File: src/rtl/instr_fetch_pkg.sv
// Shared constants, IF/ID payload type and jump-target helper for the fetch stage.
package instr_fetch_pkg;

   localparam int unsigned XLEN          = 32;
   localparam int unsigned INSTR_INDEX_W = 26;
   localparam int unsigned WORD_ADDR_W   = 30;

   localparam logic [XLEN-1:0] RESET_PC_DEFAULT = 32'h0040_0000;
   localparam logic [XLEN-1:0] NOP_INSTR        = 32'h0000_0000;
   localparam logic [XLEN-1:0] PC_INC           = 32'd4;

   // Contents of the IF/ID pipeline register handed to decode.
   typedef struct packed {
      logic [XLEN-1:0] pc;
      logic [XLEN-1:0] pc_plus4;
      logic [XLEN-1:0] instr;
      logic            valid;
   } if_id_t;

   // J/JAL target: region bits come from the delay-slot PC.
   function automatic logic [XLEN-1:0] jump_pc(input logic [XLEN-1:0]          pc,
                                               input logic [INSTR_INDEX_W-1:0] idx);
      return {pc[XLEN-1:XLEN-4], idx, 2'b00};
   endfunction

endpackage

File: src/rtl/if_id_reg.sv
// IF/ID pipeline register: flush squashes the instruction, stall holds, otherwise loads.
module if_id_reg
   import instr_fetch_pkg::*;
(
   input  logic   clk,
   input  logic   reset,
   input  logic   stall,
   input  logic   flush,
   input  if_id_t d,
   output if_id_t q
);

   // Flush keeps pc/pc_plus4 so decode still sees where the bubble came from.
   always_ff @(posedge clk or posedge reset) begin
      if (reset) begin
         q <= '{pc: '0, pc_plus4: '0, instr: NOP_INSTR, valid: 1'b0};
      end else if (flush) begin
         q.valid <= 1'b0;
         q.instr <= NOP_INSTR;
      end else if (!stall) begin
         q <= d;
      end
   end

endmodule

File: src/rtl/instr_fetch.sv
// Fetch stage: PC register, next-PC mux with MIPS delay-slot redirect, IF/ID capture.
// Optional sticky out-of-range fetch flag built when FETCH_RANGE_CHECK_EN is defined.
module instr_fetch
   import instr_fetch_pkg::*;
#(
   parameter logic [XLEN-1:0]        RESET_PC     = RESET_PC_DEFAULT,
   parameter logic [WORD_ADDR_W-1:0] IMEM_LO_WORD = 30'h0010_0000,
   parameter logic [WORD_ADDR_W-1:0] IMEM_HI_WORD = 30'h0010_0090
)(
   input  logic                     clk,
   input  logic                     reset,
   input  logic                     stall,
   input  logic                     flush,
   input  logic                     branch_taken,
   input  logic [XLEN-1:0]          branch_target,
   input  logic                     jump,
   input  logic [INSTR_INDEX_W-1:0] jump_target,
   output logic [WORD_ADDR_W-1:0]   imem_addr,
   input  logic [XLEN-1:0]          imem_data,
   output logic [XLEN-1:0]          if_pc,
   output logic [XLEN-1:0]          if_pc_plus4,
   output logic [XLEN-1:0]          if_instr,
   output logic                     if_valid,
   output logic                     fetch_fault
);

   logic [XLEN-1:0] pc_q;
   logic [XLEN-1:0] pc_plus4_c;
   logic [XLEN-1:0] next_pc_c;
   if_id_t          ifid_d;
   if_id_t          ifid_q;
   logic            unused_target_lsbs;

   assign pc_plus4_c = pc_q + PC_INC;

   // Jump beats branch; sequential fetch wraps silently at the top of memory.
   always_comb begin
      next_pc_c = pc_plus4_c;
      if (jump) begin
         next_pc_c = jump_pc(pc_q, jump_target);
      end else if (branch_taken) begin
         next_pc_c = {branch_target[XLEN-1:2], 2'b00};
      end
   end

   assign unused_target_lsbs = ^branch_target[1:0];

   // A stalled cycle drops any redirect; decode re-asserts it after release.
   always_ff @(posedge clk or posedge reset) begin
      if (reset) begin
         pc_q <= RESET_PC;
      end else if (!stall) begin
         pc_q <= next_pc_c;
      end
   end

   assign imem_addr = pc_q[XLEN-1:2];

   assign ifid_d = '{pc: pc_q, pc_plus4: pc_plus4_c, instr: imem_data, valid: 1'b1};

   if_id_reg u_if_id (
      .clk   (clk),
      .reset (reset),
      .stall (stall),
      .flush (flush),
      .d     (ifid_d),
      .q     (ifid_q)
   );

   assign if_pc       = ifid_q.pc;
   assign if_pc_plus4 = ifid_q.pc_plus4;
   assign if_instr    = ifid_q.instr;
   assign if_valid    = ifid_q.valid;

`ifdef FETCH_RANGE_CHECK_EN
   logic out_of_range_c;
   logic fault_q;

   assign out_of_range_c = (imem_addr < IMEM_LO_WORD) || (imem_addr > IMEM_HI_WORD);

   // Sticky until reset; fetch itself is not affected by the flag.
   always_ff @(posedge clk or posedge reset) begin
      if (reset) begin
         fault_q <= 1'b0;
      end else if (!stall && out_of_range_c) begin
         fault_q <= 1'b1;
      end
   end

   assign fetch_fault = fault_q;
`else
   logic unused_range_cfg;

   assign unused_range_cfg = ^{IMEM_LO_WORD, IMEM_HI_WORD};
   assign fetch_fault      = 1'b0;
`endif

endmodule
File: config.mk
export PLATFORM = asap7
export DESIGN_NAME = instr_fetch
export DESIGN_NICKNAME = d
export VERILOG_FILES = /design/src/rtl/instr_fetch_pkg.sv /design/src/rtl/if_id_reg.sv /design/src/rtl/instr_fetch.sv
export SDC_FILE = /design/constraint.sdc
export NUM_CORES = 1
export LEC_CHECK = 0
export BUFFER_PORTS_ARGS = -buffer_cell BUFx2_ASAP7_75t_R
export CORE_MARGIN = 3
export CORE_UTILIZATION = 30
export CORNER = TC
export CTS_BUF_LIST = BUFx8_ASAP7_75t_R
export DETAILED_ROUTE_END_ITERATION = 6
export GPL_TIMING_DRIVEN = 0
export MAX_ROUTING_LAYER = M5
export REMOVE_ABC_BUFFERS = 1
export SLEW_MARGIN = 20
export SYNTH_ARGS = -nofsm -noshare
export SYNTH_HDL_FRONTEND = slang
export SYNTH_SLANG_ARGS = --single-unit
export TNS_END_PERCENT = 50
File: constraint.sdc
# times in ps, capacitances in fF
create_clock -name clk -period 620 [get_ports clk]
set_input_delay 62 -clock clk [delete_from_list [all_inputs] [get_ports clk]]
set_output_delay 62 -clock clk [all_outputs]
set_load 0.5 [all_outputs]
==> metrics, run 1 <==
most common cell in the synthesized netlist=INVx1_ASAP7_75t_R; post-placement cell area=around 120 um2; number of endpoints failing setup at the final stage=0; count of nets left with antenna violations after detail routing=0; DIE WIDTH=24.2 um; Hold Violations, Final=0; average via count per standard cell=6.44; CTS sink count=123; core area=324 um2; Die Height=24.2 um; CTS tree=done; unique cell type count in the Yosys netlist=33; Die Outline Area=587 um2; crit path capture type=flip-flop; H-tree levels=4; Clock Tree Root=BUFx8_ASAP7_75t_R; final period utilization=a little under three quarters; Period minus WS final=441 ps; highest clock rate=2270 MHz; most area-hungry cell type in the Yosys netlist=DFFASRHQNx1_ASAP7_75t_R; end of the worst register-to-register path=u_if_id.q[64]; FILL cells=between 1500 and 2000; max-slew violations=0; I/O Buffers=approximately 220; part of the total power dissipated in the clock network=32.3%; insertion delay of the later-clocked pin in the worst-skew pair=approximately 65 ps; aggregate global routing overflow=0; DR vias=between 7000 and 8000; synthesized area per cell=0.135 um2; Max Cap Viol=0; average wire per standard cell=2.65 um; post-cts sizing count=0; gate count of the mapped netlist=~740; post-CTS setup-driven buffer insertion count=0; Flop pwr share=39.2%; routability cong.=0.588; M4 WL post-DR=slightly below 600 um; detailed placement HPWL=2440 um; maximum number of pins on one net before global-route repair=44; clock transition at the registers of the reported paths=15 ps; starting density of the core=30.7%; leakage=roughly 87 nW; hold slack=15.6 ps; type of the worst setup path=reg2reg; status=finished clean; required time worst endpoint=666 ps; synthesis warning total=1; maximum fanout along the worst path=11; Peak VDD IR=1.58 mV; drt drc=0; TritonCTS buffer count=17; PnR Total Power=~0.64 mW; overall fraction of global-route tracks in use=8.42%; power dissipated by switching net loads=between 0.2 and 0.25 mW; register-to-register path setup slack=179 ps; final layout net count=between 1000 and 1500; top-level I/O count=224; most used standard cells in the synthesized netlist=INVx1_ASAP7_75t_R (129), DFFASRHQNx1_ASAP7_75t_R (123), NAND2x1_ASAP7_75t_R (112), AO21x1_ASAP7_75t_R (58), OA21x2_ASAP7_75t_R (55); site row count=66; length of routed wiring on M2=1230 um; count of antenna diodes in the layout=0; Max-Slew Margin vs Limit=28.3%; share of post-route cells with drive strength above 1=36.3%; total wire length=3200 um; first element of the critical path=pc_q[2]; register area share after synthesis=46.8%; Pre-antenna DRT Iters=4; Post-CTS Hold Fix Bufs=1; Iter 0 DRT Violations=129; switching share of total power=31.9%; worst reg2reg path startpoint=pc_q[2]; Total Negative Setup Slacks=0 ps; area delta synth->final=29.1%; synthesized cell area=99.7 um2; final worst-path setup slack=179 ps; Comb power frac=28.4%; design internal power=0.435 mW; placement-stage worst setup slack=177 ps; kind of path behind the tightest hold check=in2async; r2r worst-path depth=6; maximum clock path buffer count=2; Main synth FF type=DFFASRHQNx1_ASAP7_75t_R; unrepaired setup endpoints after global routing=no; transition at the pin with the smallest max-transition slack=229 ps; count of state elements after synthesis=~120; Non-Filler Cell Area, Final=129 um2; uppermost layer routed=M5; Crit path arrival time=486 ps; power per unit of standard cell area=4970 nW/um2; share of synthesized flip-flops with an asynchronous set or reset=100%; top cell type's share of synthesized area=46.8%; amount of wire on M3 after detailed routing=around 1200 um; category of the worst setup path launch point=flip-flop; top area cells in the synthesized netlist=DFFASRHQNx1_ASAP7_75t_R (47%), NAND2x1_ASAP7_75t_R (9.8%), INVx1_ASAP7_75t_R (5.7%), OA21x2_ASAP7_75t_R (5.6%), AO21x1_ASAP7_75t_R (5.1%); clock tree skew after final layout=4.81 ps; number of global-route vias before repair=7076; global-route wire length before repair=around 4600 um
-- cell families after synthesis --
family,share of synthesized area [%]
AOI/OAI and AO/OA,21.8
xor gates and xnor gates,2.14
buffers and inverters,9.82
DFF,46.8
other,0.0878
and+or+nand+nor,19.4
-- cell type report --
class	count	area [um2]	area share [%]
Tap cell	132	3.85	2.99
Tie cell	128	5.60	4.35
Inverter	129	5.72	4.44
Sequential cell	123	46.6	36.2
Clock buffer	20	3.50	2.72
Multi-Input combinational cell	430	43.2	33.5
Timing Repair Buffer	233	19.6	15.2
Clock inverter	11	0.656	0.510
-- state kept, by name (all words and copies together), names as in the netlist --
name and count:
pc_q 30, u_if_id.q 93
-- worst max-delay path by stage --
stage	to	cells past startpoint
6_report	u_if_id.q[64]	6
5_1_grt	u_if_id.q[64]	6
3_3_place_gp	u_if_id.q[59]	4
4_1_cts	u_if_id.q[64]	6
3_5_place_dp	pc_q[30]	6
2_1_floorplan	pc_q[22]	1
-- power by group through the flow --
stage	logic [mW]	clock network (mW)	registers (mW)
global placement	0.181	0	0.256
finish	0.182	0.207	0.251
CTS	0.185	0.211	0.251
detailed placement	0.184	0	0.255
floorplan	0.108	0	0.253
global route	0.195	0.219	0.253
-- cell usage in the layout (no fill, tap or decap), types with 7 or more instances in the layout --
cell type,instances
AND2x2_ASAP7_75t_R,34
AND3x1_ASAP7_75t_R,14
AO21x1_ASAP7_75t_R,58
AOI21x1_ASAP7_75t_R,41
BUFx2_ASAP7_75t_R,216
BUFx6f_ASAP7_75t_R,10
BUFx8_ASAP7_75t_R,20
DFFASRHQNx1_ASAP7_75t_R,123
INVx1_ASAP7_75t_R,130
NAND2x1_ASAP7_75t_R,112
NOR2x1_ASAP7_75t_R,7
OA211x2_ASAP7_75t_R,10
OA21x2_ASAP7_75t_R,55
OAI21x1_ASAP7_75t_R,12
OR2x2_ASAP7_75t_R,10
OR3x1_ASAP7_75t_R,19
OR4x1_ASAP7_75t_R,14
TIEHIx1_ASAP7_75t_R,123
XNOR2x2_ASAP7_75t_R,9
-- per-layer routing --
layer  vias to the layer above  global-route usage [%]
M1                        2876                       -
M2                        4275                    13.9
M3                         508                    10.4
M4                         102                    5.74
M5                           0                    2.30
M6                           0                       -
M7                           -                       -
-- worst max-delay path, cell delays in order (launching register included) --
cell and delay, ps:
DFFASRHQNx1_ASAP7_75t_R 84, OR4x1_ASAP7_75t_R 73, OR3x1_ASAP7_75t_R 74, OR4x1_ASAP7_75t_R 86
NOR3x1_ASAP7_75t_R 44, XNOR2x2_ASAP7_75t_R 35, AO21x1_ASAP7_75t_R 19
-- per-stage QoR --
stage,utilization (%),cells
detailed placement,38.3,1172
global placement,37.2,1158
CTS,39.6,1204
floorplan,-,810
global route,39.7,1206
finish,39.7,1206
(Power assumes the default switching activity.)
==> inputs of run 2 (changes only) <==
- clock period: 620 -> 450 ps (I/O delays scaled with it)
==> metrics, run 2 (synthesis gave the netlist of run 1 again) <==
Peak VDD IR=2.16 mV (was 1.58 mV); count of antenna diodes in the layout=0 (unchanged); area delta synth->final=31.6% (was 29.1%); core utilization of the finished layout=40.4% (was 39.7%); maximum number of pins on one net before global-route repair=44 (unchanged); unrepaired setup endpoints after global routing=no (unchanged); average wire per standard cell=2.59 um (was 2.65 um); detailed placement HPWL=2440 um (unchanged); TritonCTS buffer count=17 (unchanged); status=finished clean (unchanged); max-slew violations=0 (unchanged); Hold Violations, Final=0 (unchanged); power per unit of standard cell area=6750 nW/um2 (was 4970 nW/um2); category of the worst setup path launch point=flip-flop (unchanged); insertion delay of the later-clocked pin in the worst-skew pair=64 ps (was 65 ps); number of global-route vias before repair=7235 (was 7076); Max-Slew Margin vs Limit=27.7% (was 28.3%); starting density of the core=30.7% (unchanged); hold slack=5.72 ps (was 15.6 ps); most common cell after layout, fill and taps aside=BUFx2_ASAP7_75t_R (unchanged); Period minus WS final=428 ps (was 441 ps); post-CTS setup-driven buffer insertion count=0 (unchanged); maximum clock path buffer count=2 (unchanged); top register by number of flip-flops=u_if_id.q (unchanged); clock transition at the registers of the reported paths=15 ps (about the same); number of endpoints failing setup at the final stage=0 (unchanged); list of cells traversed by the critical path=OR4x1, OR3x1, OR4x2, NOR3x1, XNOR2x2, AO21x1 (was OR4x1, OR3x1, OR4x1, NOR3x1, XNOR2x2, AO21x1); H-tree levels=4 (unchanged); DIE WIDTH=24.2 um (unchanged); leakage=89.2 nW (was 86.9 nW); routability cong.=0.588 (unchanged); CTS tree=done (unchanged); overall fraction of global-route tracks in use=8.47% (was 8.42%); aggregate global routing overflow=0 (unchanged); count of nets left with antenna violations after detail routing=0 (unchanged); type of the worst setup path=reg2reg (unchanged); number of flip-flops under the largest register name=93 (unchanged); crit path capture type=flip-flop (unchanged); Max Cap Viol=0 (unchanged); DR vias=7931 (was 7761); Crit path arrival time=474 ps (was 486 ps); site row count=66 (unchanged); I/O Buffers=216 (unchanged); top-level I/O count=224 (unchanged); final period utilization=95.1% (was 71.1%); global-route wire length before repair=4630 um (was 4580 um); CTS sink count=123 (unchanged); kind of path behind the tightest hold check=in2reg (was in2async); peak per-stage delay on the critical path=84 ps (was 86 ps); total wire length=3210 um (was 3200 um); maximum fanout along the worst path=11 (unchanged); required time worst endpoint=496 ps (was 666 ps); transition at the pin with the smallest max-transition slack=231 ps (was 229 ps); top library cells by usage in the layout, fill and taps aside=BUFx2_ASAP7_75t_R (250), INVx1_ASAP7_75t_R (130), DFFASRHQNx1_ASAP7_75t_R (123), TIEHIx1_ASAP7_75t_R (123), NAND2x1_ASAP7_75t_R (112) (was BUFx2_ASAP7_75t_R (216), INVx1_ASAP7_75t_R (130), DFFASRHQNx1_ASAP7_75t_R (123), TIEHIx1_ASAP7_75t_R (123), NAND2x1_ASAP7_75t_R (112)); highest clock rate=2340 MHz (was 2270 MHz); Pre-antenna DRT Iters=4 (unchanged); share of post-route cells with drive strength above 1=38.4% (was 36.3%); Clock Tree Root=BUFx8_ASAP7_75t_R (unchanged); Top Registers=u_if_id.q: 93 flops, pc_q: 30 flops (unchanged); crit path max-delay cell type=DFFASRHQNx1_ASAP7_75t_R (was OR4x1_ASAP7_75t_R); Iter 0 DRT Violations=142 (was 129); clock tree skew after final layout=4.77 ps (was 4.81 ps); drt drc=0 (unchanged); average via count per standard cell=6.40 (was 6.44); final layout net count=1192 (was 1158); Die Outline Area=587 um2 (unchanged); core area=324 um2 (unchanged); Die Height=24.2 um (unchanged)
[run 2: cell count changes in the layout (fill, tap and decap cells not counted), sizes merged]
cell	before	now
BUF	253	287
[run 2: where the power goes]
group	internal [mW]	leakage, nW	switching (mW)
sequential	0.314	21.4	0.0320
clock	0.156	5.36	0.128
combinational	0.134	62.5	0.122
[run 2: area by class of cell]
type                            instances  area [um2]
Tie cell                              128        5.60
Timing Repair Buffer                  267        22.0
Clock inverter                         11       0.656
Sequential cell                       123        46.6
Clock buffer                           20        3.50
Inverter                              129        5.72
Fill cell                            1668         193
Tap cell                              132        3.85
Multi-Input combinational cell        430        43.2
[run 2: routing by layer]
metal	wire length [um]	vias to the layer above	track usage (%)
M7	0	-	-
M6	0	0	-
M5	171	0	2.34
M4	574	105	5.68
M3	1230	505	10.4
M2	1240	4377	14.0
M1	-	2944	-
[run 2: worst max-delay path: cells and delay by family, from the launching register on]
| family | cells | cell delay [ps] |
|---|---|---|
| AND/OR/NAND/NOR | 4 | 265 |
| flip-flops | 1 | 84 |
| XOR/XNOR | 1 | 34 |
| AO/OA/AOI/OAI | 1 | 19 |
[run 2: path summary, 6_finish.rpt]
kind                                  to  cells after the start  slack (ps)            from
setup / recovery           u_if_id.q[64]                      6          22         pc_q[2]
hold / removal                   pc_q[6]                      3           6  jump_target[4]
setup reg to reg           u_if_id.q[64]                      6          22         pc_q[2]
hold reg to reg            u_if_id.q[63]                      1          57   u_if_id.q[63]
max in group asynchronous       pc_q[22]                      6         294           reset
min in group asynchronous  u_if_id.q[23]                      4          17           reset
[run 2: through the flow]
step           setup WS, ps  instances  TNS (ps)  cell area, um2  power, mW
2_1_floorplan         -63.3        810     -63.3             101      0.496
3_3_place_gp           -348       1158    -37541             121      0.602
3_5_place_dp           7.48       1172         0             124      0.606
4_1_cts                6.41       1238         0             131      0.897
5_1_grt                8.47       1240         0             131      0.924
6_report               22.2       1240         0             131      0.886
[run 2: repair_timing]
item,4_1_cts,5_1_grt
hold buffers,35,0
endpoints found under the setup margin,0,3
endpoints found under the hold margin,34,0
resized for setup,0,1
==> inputs of run 3 (changes only) <==
- CELL_PAD_IN_SITES_DETAIL_PLACEMENT: not set -> 0
- CELL_PAD_IN_SITES_GLOBAL_PLACEMENT: not set -> 1
- PLACE_DENSITY_LB_ADDON: not set -> 0.1
==> metrics, run 3 (synthesis gave the netlist of run 1 again) <==
cell count of the worst hold path=3 (unchanged); top-level I/O count=224 (unchanged); final worst-path setup slack=14.0 ps (was 22.2 ps); number of global-route vias before repair=7278 (was 7235); Clock Tree Root=BUFx8_ASAP7_75t_R (unchanged); FILL cells=1777 (was 1668); Max Cap Viol=0 (unchanged); buffers and inverters on the worst path=0 (unchanged); Crit path arrival time=480 ps (was 474 ps); count of nets left with antenna violations after detail routing=0 (unchanged); drt drc=0 (unchanged); Die Height=24.2 um (unchanged); worst reg2reg path startpoint=pc_q[2] (unchanged); crit path max-delay cell type=DFFASRHQNx1_ASAP7_75t_R (unchanged); Cell Count, Final, Fillers Out=1238 (was 1240); type of the worst setup path=reg2reg (unchanged); source of the worst hold timing path=jump_target[4] (unchanged); clock transition at the registers of the reported paths=15 ps (about the same); register-to-register path setup slack=14 ps (was 22 ps); power per unit of standard cell area=6720 nW/um2 (was 6750 nW/um2); r2r worst-path depth=6 (unchanged); H-tree levels=4 (unchanged); status=finished clean (unchanged); kind of path behind the tightest hold check=in2reg (unchanged); routability cong.=0.579 (was 0.588); count of antenna diodes in the layout=0 (unchanged); insertion delay of the later-clocked pin in the worst-skew pair=64 ps (about the same); top library cells by usage in the layout, fill and taps aside=BUFx2_ASAP7_75t_R (250), INVx1_ASAP7_75t_R (132), DFFASRHQNx1_ASAP7_75t_R (123), TIEHIx1_ASAP7_75t_R (123), NAND2x1_ASAP7_75t_R (112) (was BUFx2_ASAP7_75t_R (250), INVx1_ASAP7_75t_R (130), DFFASRHQNx1_ASAP7_75t_R (123), TIEHIx1_ASAP7_75t_R (123), NAND2x1_ASAP7_75t_R (112)); total wire length=3220 um (was 3210 um); highest clock rate=2290 MHz (was 2340 MHz); largest delay contributor family on the critical path=simple AND/OR/NAND/NOR gates (unchanged); number of placed instances, taps included=1171 (was 1172); area delta synth->final=30.9% (was 31.6%); aggregate global routing overflow=0 (unchanged); max-slew violations=0 (unchanged); Die Outline Area=587 um2 (unchanged); required time worst endpoint=494 ps (was 496 ps); unrepaired setup endpoints after global routing=no (unchanged); TritonCTS buffer count=17 (unchanged); overall fraction of global-route tracks in use=8.56% (was 8.47%); number of endpoints failing setup at the final stage=0 (unchanged); hold slack=5.65 ps (was 5.72 ps); Peak VDD IR=2.10 mV (was 2.16 mV); Top Registers=u_if_id.q: 93 flops, pc_q: 30 flops (unchanged); WP depth=6 (unchanged); share of post-route cells with drive strength above 1=38.1% (was 38.4%); DR vias=7668 (was 7931); CTS tree=done (unchanged); clock tree skew after final layout=4.53 ps (was 4.77 ps); detailed placement HPWL=2450 um (was 2440 um); core utilization of the finished layout=40.2% (was 40.4%); first element of the critical path=pc_q[2] (unchanged); number of flip-flops under the largest register name=93 (unchanged); maximum fanout along the worst path=11 (unchanged); average wire per standard cell=2.60 um (was 2.59 um); core area=324 um2 (unchanged); maximum clock path buffer count=2 (unchanged); PnR Total Power=0.877 mW (was 0.886 mW); transition at the pin with the smallest max-transition slack=235 ps (was 231 ps); Hold Violations, Final=0 (unchanged); leakage=88.0 nW (was 89.2 nW); crit path capture type=flip-flop (unchanged); Crit path top cell by count=OR4x1_ASAP7_75t_R; average via count per standard cell=6.19 (was 6.40); DIE WIDTH=24.2 um (unchanged); placement-stage worst setup slack=7.60 ps (was 7.48 ps); Iter 0 DRT Violations=103 (was 142); final period utilization=96.9% (was 95.1%); top register by number of flip-flops=u_if_id.q (unchanged); list of cells traversed by the critical path=OR4x1, OR3x1, OR4x1, OR4x1, OAI21x1, AO221x1 (was OR4x1, OR3x1, OR4x2, NOR3x1, XNOR2x2, AO21x1); starting density of the core=30.7% (unchanged); Max-Slew Margin vs Limit=26.6% (was 27.7%); maximum number of pins on one net before global-route repair=38 (was 44); CTS sink count=123 (unchanged); final layout net count=1189 (was 1192); Pre-antenna DRT Iters=4 (unchanged); Period minus WS final=436 ps (was 428 ps); most common cell after layout, fill and taps aside=BUFx2_ASAP7_75t_R (unchanged); category of the worst setup path launch point=flip-flop (unchanged); I/O Buffers=216 (unchanged); peak per-stage delay on the critical path=87 ps (was 84 ps); site row count=66 (unchanged); global-route wire length before repair=4630 um (about the same)
[run 3: changes by cell type in the layout (fill, tap and decap cells not counted), sizes merged]
cell / delta
BUF: -4
INV: +2
[run 3: final timing paths]
check                                     end
worst max-delay path                 pc_q[26]
worst min-delay path                  pc_q[6]
worst max register to register       pc_q[26]
worst min register to register  u_if_id.q[63]
max in group asynchronous            pc_q[25]
min in group asynchronous       u_if_id.q[13]
[run 3: metrics by stage]
stage | setup TNS, ps | cell area (um2)
CTS | 0 | 130
floorplan | -63.3 | 101
global placement | -39966 | 121
detailed placement | 0 | 124
global route | 0 | 130
finish | 0 | 130
[run 3: cell type report]
| cell class | count | area [um2] | area share [%] |
|---|---|---|---|
| inverter | 129 | 5.72 | 4.38 |
| timing repair buffer | 264 | 21.4 | 16.4 |
| sequential | 123 | 46.6 | 35.8 |
| multi-input combinational | 430 | 43.2 | 33.1 |
| tap | 132 | 3.85 | 2.95 |
| clock buffer | 19 | 3.32 | 2.55 |
| clock inverter | 13 | 0.744 | 0.570 |
| tie | 128 | 5.60 | 4.29 |
[run 3: where the power goes]
group	switching, mW	leakage [nW]	internal, mW
Combinational	0.120	61.4	0.132
Sequential	0.0319	21.4	0.314
Clock	0.129	5.18	0.149
Total	0.281	88.0	0.596
[run 3: worst register-to-register path, delay by kind of cell, from the launching register on]
| kind | cells | stage delay [ps] |
|---|---|---|
| AND/OR/NAND/NOR | 4 | 281 |
| flip-flops | 1 | 87 |
| AO/OA/AOI/OAI | 2 | 48 |
[run 3: layer usage]
metal	part of all wire, %	routed length (um)	vias up	GRT usage [%]
M1	-	-	2939	-
M6	0	0	0	-
M7	0	0	-	-
M3	42	1370	378	11.9
M2	39	1250	4203	13.5
M4	12	391	148	4.29
M5	6.5	210	0	2.85
[run 3: what timing repair did]
item                       4_1_cts  5_1_grt
gates resized for setup          0        1
hold endpoints to repair        46        0
hold buffers                    35        0
setup endpoints to repair        0        3
setup buffers                    0        0
